<file path="src/rtl/hfg_pkg.sv">
// Shared constants and width helpers for the hfg_nwayrec rectangle-feature pipeline.
package hfg_pkg;

    localparam int DATA_W_DEF  = 21;
    localparam int NUM_CORNERS = 4;

    // Corner slot order inside one channel of i4Rec, A in the LSBs.
    localparam int CORNER_A = 0;
    localparam int CORNER_B = 1;
    localparam int CORNER_C = 2;
    localparam int CORNER_D = 3;

    function automatic int rec_w(input int data_w);
        return data_w + 2;
    endfunction

    function automatic int feat_w(input int data_w, input int weight_w, input int num_rec);
        return rec_w(data_w) + weight_w + $clog2(num_rec);
    endfunction

endpackage

</file>
<file path="src/rtl/hfg_rec_stage.sv">
// One rectangle channel: r = A + D - B - C over four integral-image corners,
// negated when the channel sign flag is set. Purely combinational.
module hfg_rec_stage import hfg_pkg::*; #(
    parameter  int DATA_W = DATA_W_DEF,
    localparam int REC_W  = rec_w(DATA_W)
) (
    input  logic [NUM_CORNERS*DATA_W-1:0] corners_i,
    input  logic                          sign_i,
    output logic signed [REC_W-1:0]       rec_o
);

    logic signed [REC_W-1:0] a_ext;
    logic signed [REC_W-1:0] b_ext;
    logic signed [REC_W-1:0] c_ext;
    logic signed [REC_W-1:0] d_ext;
    logic signed [REC_W-1:0] sum;

    // Two guard bits cover both the carry of A+D and the borrow of -B-C.
    always_comb begin
        a_ext = $signed({2'b00, corners_i[CORNER_A*DATA_W +: DATA_W]});
        b_ext = $signed({2'b00, corners_i[CORNER_B*DATA_W +: DATA_W]});
        c_ext = $signed({2'b00, corners_i[CORNER_C*DATA_W +: DATA_W]});
        d_ext = $signed({2'b00, corners_i[CORNER_D*DATA_W +: DATA_W]});
        sum   = a_ext + d_ext - b_ext - c_ext;
        rec_o = sign_i ? -sum : sum;
    end

endmodule

</file>
<file path="src/rtl/hfg_nwayrec.sv">
// N-way rectangle feature pipeline: S1 input register, S2 per-channel rectangles,
// S3 weighted feature sum. The feature sum is built only with HFG_FEATURE_SUM_EN.
module hfg_nwayrec import hfg_pkg::*; #(
    parameter  int NUM_REC  = 8,
    parameter  int DATA_W   = DATA_W_DEF,
    parameter  int WEIGHT_W = 4,
    localparam int REC_W    = rec_w(DATA_W),
    localparam int FEAT_W   = feat_w(DATA_W, WEIGHT_W, NUM_REC)
) (
    input  logic                               iClk,
    input  logic                               iReset,
    input  logic                               iValid,
    output logic                               oReady,
    input  logic [NUM_REC-1:0]                 iSign,
    input  logic [NUM_REC*NUM_CORNERS*DATA_W-1:0] i4Rec,
    input  logic [NUM_REC*WEIGHT_W-1:0]        iWeight,
    output logic                               oValid,
    input  logic                               iReady,
    output logic [NUM_REC*REC_W-1:0]           oRec,
    output logic [FEAT_W-1:0]                  oFeature
);

    localparam int CORN_W = NUM_CORNERS * DATA_W;

    logic                         advance;

    logic                         vld_p0_q;
    logic [NUM_REC-1:0]           sign_p0_q;
    logic [NUM_REC*CORN_W-1:0]    corners_p0_q;

    logic                         vld_p1_q;
    logic signed [REC_W-1:0]      rec_p1_d [NUM_REC];
    logic signed [REC_W-1:0]      rec_p1_q [NUM_REC];

    logic                         vld_p2_q;
    logic signed [REC_W-1:0]      rec_p2_q [NUM_REC];

    // Whole pipe moves as one; it freezes only while a result waits on downstream.
    assign advance = !(vld_p2_q && !iReady);
    assign oReady  = advance;
    assign oValid  = vld_p2_q;

    always_ff @(posedge iClk) begin
        if (iReset) begin
            vld_p0_q <= 1'b0;
            vld_p1_q <= 1'b0;
            vld_p2_q <= 1'b0;
        end else if (advance) begin
            vld_p0_q <= iValid;
            vld_p1_q <= vld_p0_q;
            vld_p2_q <= vld_p1_q;
        end
    end

    always_ff @(posedge iClk) begin
        if (iReset) begin
            sign_p0_q    <= '0;
            corners_p0_q <= '0;
            for (int i = 0; i < NUM_REC; i++) begin
                rec_p1_q[i] <= '0;
                rec_p2_q[i] <= '0;
            end
        end else if (advance) begin
            if (iValid) begin
                sign_p0_q    <= iSign;
                corners_p0_q <= i4Rec;
            end
            if (vld_p0_q) begin
                rec_p1_q <= rec_p1_d;
            end
            if (vld_p1_q) begin
                rec_p2_q <= rec_p1_q;
            end
        end
    end

    for (genvar g = 0; g < NUM_REC; g++) begin : g_ch
        hfg_rec_stage #(
            .DATA_W (DATA_W)
        ) u_rec (
            .corners_i (corners_p0_q[g*CORN_W +: CORN_W]),
            .sign_i    (sign_p0_q[g]),
            .rec_o     (rec_p1_d[g])
        );
        assign oRec[g*REC_W +: REC_W] = rec_p2_q[g];
    end

`ifdef HFG_FEATURE_SUM_EN
    logic [NUM_REC*WEIGHT_W-1:0]  wgt_p0_q;
    logic [NUM_REC*WEIGHT_W-1:0]  wgt_p1_q;
    logic signed [FEAT_W-1:0]     feat_p2_d;
    logic signed [FEAT_W-1:0]     feat_p2_q;

    // Product is formed at full feature width so the accumulation can never wrap.
    function automatic logic signed [FEAT_W-1:0] weighted(
        input logic signed [REC_W-1:0] r,
        input logic [WEIGHT_W-1:0]     w
    );
        logic signed [FEAT_W-1:0] r_ext;
        logic signed [FEAT_W-1:0] w_ext;
        r_ext = {{(FEAT_W-REC_W){r[REC_W-1]}}, r};
        w_ext = {{(FEAT_W-WEIGHT_W){1'b0}}, w};
        return r_ext * w_ext;
    endfunction

    always_comb begin
        feat_p2_d = '0;
        for (int i = 0; i < NUM_REC; i++) begin
            feat_p2_d = feat_p2_d + weighted(rec_p1_q[i], wgt_p1_q[i*WEIGHT_W +: WEIGHT_W]);
        end
    end

    always_ff @(posedge iClk) begin
        if (iReset) begin
            wgt_p0_q  <= '0;
            wgt_p1_q  <= '0;
            feat_p2_q <= '0;
        end else if (advance) begin
            if (iValid) begin
                wgt_p0_q <= iWeight;
            end
            if (vld_p0_q) begin
                wgt_p1_q <= wgt_p0_q;
            end
            if (vld_p1_q) begin
                feat_p2_q <= feat_p2_d;
            end
        end
    end

    assign oFeature = feat_p2_q;
`else
    logic unused_weight;
    assign unused_weight = ^iWeight;
    assign oFeature      = '0;
`endif

endmodule

</file>
<file path="config.mk">
export PLATFORM = asap7
export DESIGN_NAME = hfg_nwayrec
export DESIGN_NICKNAME = d
export VERILOG_FILES = /design/src/rtl/hfg_pkg.sv /design/src/rtl/hfg_rec_stage.sv /design/src/rtl/hfg_nwayrec.sv
export SDC_FILE = /design/constraint.sdc
export NUM_CORES = 2
export LEC_CHECK = 0
export ABC_AREA = 1
export BUFFER_PORTS_ARGS = -buffer_cell BUFx2_ASAP7_75t_R
export CORE_ASPECT_RATIO = 1.4
export CORE_MARGIN = 1
export CORE_UTILIZATION = 47
export CORNER = BC
export DETAILED_ROUTE_END_ITERATION = 7
export MAX_ROUTING_LAYER = M5
export PLACE_DENSITY = 0.68
export SLEW_MARGIN = 25
export SYNTH_ARGS = -nofsm -noshare
export SYNTH_HDL_FRONTEND = slang
export SYNTH_HIERARCHICAL = 1
export SYNTH_MINIMUM_KEEP_SIZE = 0
export SYNTH_SLANG_ARGS = --single-unit
</file>
<file path="constraint.sdc">
# times in ps, capacitances in fF
create_clock -name iClk -period 830 [get_ports iClk]
set_input_delay 207.5 -clock iClk [delete_from_list [all_inputs] [get_ports iClk]]
set_output_delay 207.5 -clock iClk [all_outputs]
set_load 5 [all_outputs]
</file>
==> qor.csv <==
stage;metric;value;unit
sta;post-route-min-period;508;ps
placement;gp_congestion;0.658;
yosys;synth.most_common_cell;INVx1;
setup_path;crit_fanout;5;
sta;maxSlewHeadroom;20.5;%
yosys;synth.largest_area_cell;DFFHQNx1;
die;rows;211;
yosys;async_flop_share;0;%
setup_path;worstPathCellList;INVx1, INVx1, FAx1, INVx1, FAx1, NAND2x1, FAx1, INVx1, OAI21x1, NAND2x2, NAND2x1, NAND2x2, INVx2, NAND2x2, NOR2x2, NAND2x2, OAI21x1, NAND3x2, NOR3x2, NAND3x1, NAND2x2, OAI21x1, NOR2x1;
setup_path;crit_buf_inv;5;
placement;dp_hpwl;18.3;mm
detailed_routing;totalWireLength;22.2;mm
die;start_util;47.3;%
cts;cts_tree;built;
global_route;first_global_vias;67700;
global_route;grt_pass1_wl;35.1;mm
die;ios;932;
yosys;syn-cell-area;1100;um2
yosys;yosysTopAreaCellShare;27.9;%
yosys;syn_inst;9509;
sta;finalSetupTns;0;ps
sta;holdWs;37.9;ps
yosys;ys_ff_latch;1051;
sta;fin_crit_sh;61.2;%
sta;fin_worst_skew;13.3;ps
finish;fill_cells;12200;
yosys;syn_avg_cell_area;0.116;um2
pwr;p_per_area;8880;nW/um2
hold_path;hold_path_class;flop to flop;
detailed_routing;viasPerCell;6.38;
cts;cts_sinks;1051;
job;drv_cap;0;
global_route;grt_max_degree;118;
detailed_routing;drtPass1Iterations;5;
yosys;synth_top_cells_by_count;INVx1, NOR2x1, OAI21x1;
global_route;m3_usage;22.7;%
cts;cts_root_buf;BUFx16f;
global_route;track_usage;13.6;%
global_route;grtUsagem2;23.8;%
yosys;yosysSeqAreaShare;27.9;%
sta;hold_viol;0;
sta;max_slew.worst_pin.slew;255;ps
setup_path;path_delay_family;simple AND/OR/NAND/NOR gates;
global_route;overflow;0;
yosys;synth_cell_types;38;
detailed_routing;wl_per_cell;2.07;um
sta;rsz0062_at_grt;no;
cts;clkSlewWorstSetupHoldPaths;22;ps
sta;setup_viol;0;
cts;numCtsBuffers;54;
finish;fin_nets;11200;
die;dieArea;2540;um2
pwr;vdd_drop_max;3.12;mV
setup_path;endpoint_kind;flop;
finish;n_antenna_cell;0;
yosys;yosysWarnings;40;
placement;io_buffers;869;
detailed_routing;num_vias;68300;
yosys;synth_flop_cell;DFFHQNx1;
die;coreArea;2330;um2
sta;slew_viol_final;0;
die;die_w;42.9;um
cts;cts_buffer_depth;3;
cts;cts_setup_buffers;0;
setup_path;crit_required;902;ps
detailed_routing;ant_nets;0;
pwr;power.leakage;748;nW
global_route;use_m4;2.43;%
setup_path;critPathMaxStageDelay;66;ps
cts;ctsResizeCount;0;
setup_path;cpMaxStageDelayCell;FAx1;
cts;insertion_delay;81;ps
finish;drive_gt1_share;28.4;%
detailed_routing;drc_errors;0;
setup_path;cp.arrival;579;ps
setup_path;crit_path_start_kind;flop;
pwr;total_power;10.5;mW
cts;cts_hold_buf;0;
status;status;finished, final reports clean;
die;die_y;59.2;um
sta;max_freq;1970;MHz
yosys;synthTopCellsByArea;DFFHQNx1, OAI21x1, NOR2x1;
detailed_routing;drt_iter0_markers;1224;
finish;area_growth;7.76;%
global_route;top_usage_layer;M2;
cts;htree_levels;2;
setup_path;criticalPathCategory;flop to flop;
setup_path;cp_common_cell;NAND2x2;
-- power breakdown --
part | switching, mW | total [mW] | internal, mW
Clock | 0.723 | 1.80 | 1.08
Combinational | 3.76 | 6.52 | 2.76
Sequential | 0.0895 | 2.21 | 2.12
Total | 4.57 | 10.5 | 5.95
-- layout by cell type (no fill, tap or decap), types with 5 or more instances in the layout --
master,instances
FAx1,336
XNOR2x2,118
NOR3x2,8
BUFx3,46
XOR2x1,37
AO21x1,128
NAND3x2,8
NAND3x1,104
AOI21x1,281
BUFx6f,28
AND2x2,1149
XOR2x2,355
NOR2x1,1411
OA21x2,14
NAND2x2,63
AO21x2,10
NAND2x1,394
OA211x2,5
BUFx16f,11
BUFx2,873
NOR3x1,32
MAJx2,8
NOR2x2,50
INVx3,14
AND3x1,19
INVx1,2119
OR4x1,8
TIELOx1,30
BUFx24,58
BUFx12,7
INVx2,46
DFFHQNx1,1051
OAI21x1,1339
-- logic make-up (layout without fill, tap and decap cells) --
family                     count (synthesis)  count (layout)  share of synthesized area [%]
AOI/OAI and AO/OA                       1780            1780                           18.5
adders and majority gates                344             344                           6.33
DFF                                     1051            1051                           27.9
and+or+nand+nor                         3249            3249                           27.7
other                                      1              30                        0.00398
xor gates and xnor gates                 513             513                           7.53
buffers and inverters                   2571            3218                           12.1
-- area by class of cell --
type	instances	area, um2	area share (%)
clock buffer	77	29.1	2.46
clock inverter	21	2.92	0.246
inverter	2169	95.7	8.08
multi-input combinational	5886	660	55.7
sequential	1051	306	25.9
tap	528	15.4	1.30
tie	30	1.31	0.111
timing repair buffer	951	73.8	6.23
-- final timing paths --
kind                                   startpoint      endpoint  slack [ps]  cells after the start
worst max-delay path            corners_p0_q[588]  rec_p1_q[19]         322                     23
worst min-delay path                 rec_p1_q[15]     oRec[176]          38                      3
worst max register to register  corners_p0_q[588]  rec_p1_q[19]         322                     23
worst min register to register       rec_p1_q[15]     oRec[176]          38                      3
-- state kept, by name, summed over array words and instances (netlist names) --
name,flops
rec_p1_q,184
sign_p0_q,8
oRec,184
corners_p0_q,672
oValid,1
vld_p1_q,1
vld_p0_q,1
-- per-stage QoR --
step                utilization (%)  setup slack (ps)  cell area [um2]  cells
floorplan                         -               382             1100   9538
finish                         51.0               322             1190  10700
global route                   51.0               295             1190  10700
detailed placement             49.5               316             1150  10600
CTS                            50.9               312             1180  10700
global placement               49.5               322             1150  10600
-- per-layer routing --
layer  up-vias  routed length, um
M1       28500                  -
M2       36900               8440
M3        2473              11300
M4         501               1730
M5           0                639
M6           0                  0
M7           -                  0
-- worst register-to-register path, delay by kind of cell (launching register included) --
kind            cells  stage delay, ps
fa+ha+maj           3             159
flops               1              39
compound gates      3              46
buf+inv             5              72
simple gates       12             184
No activity file was read; power rests on OpenSTA's default activity.
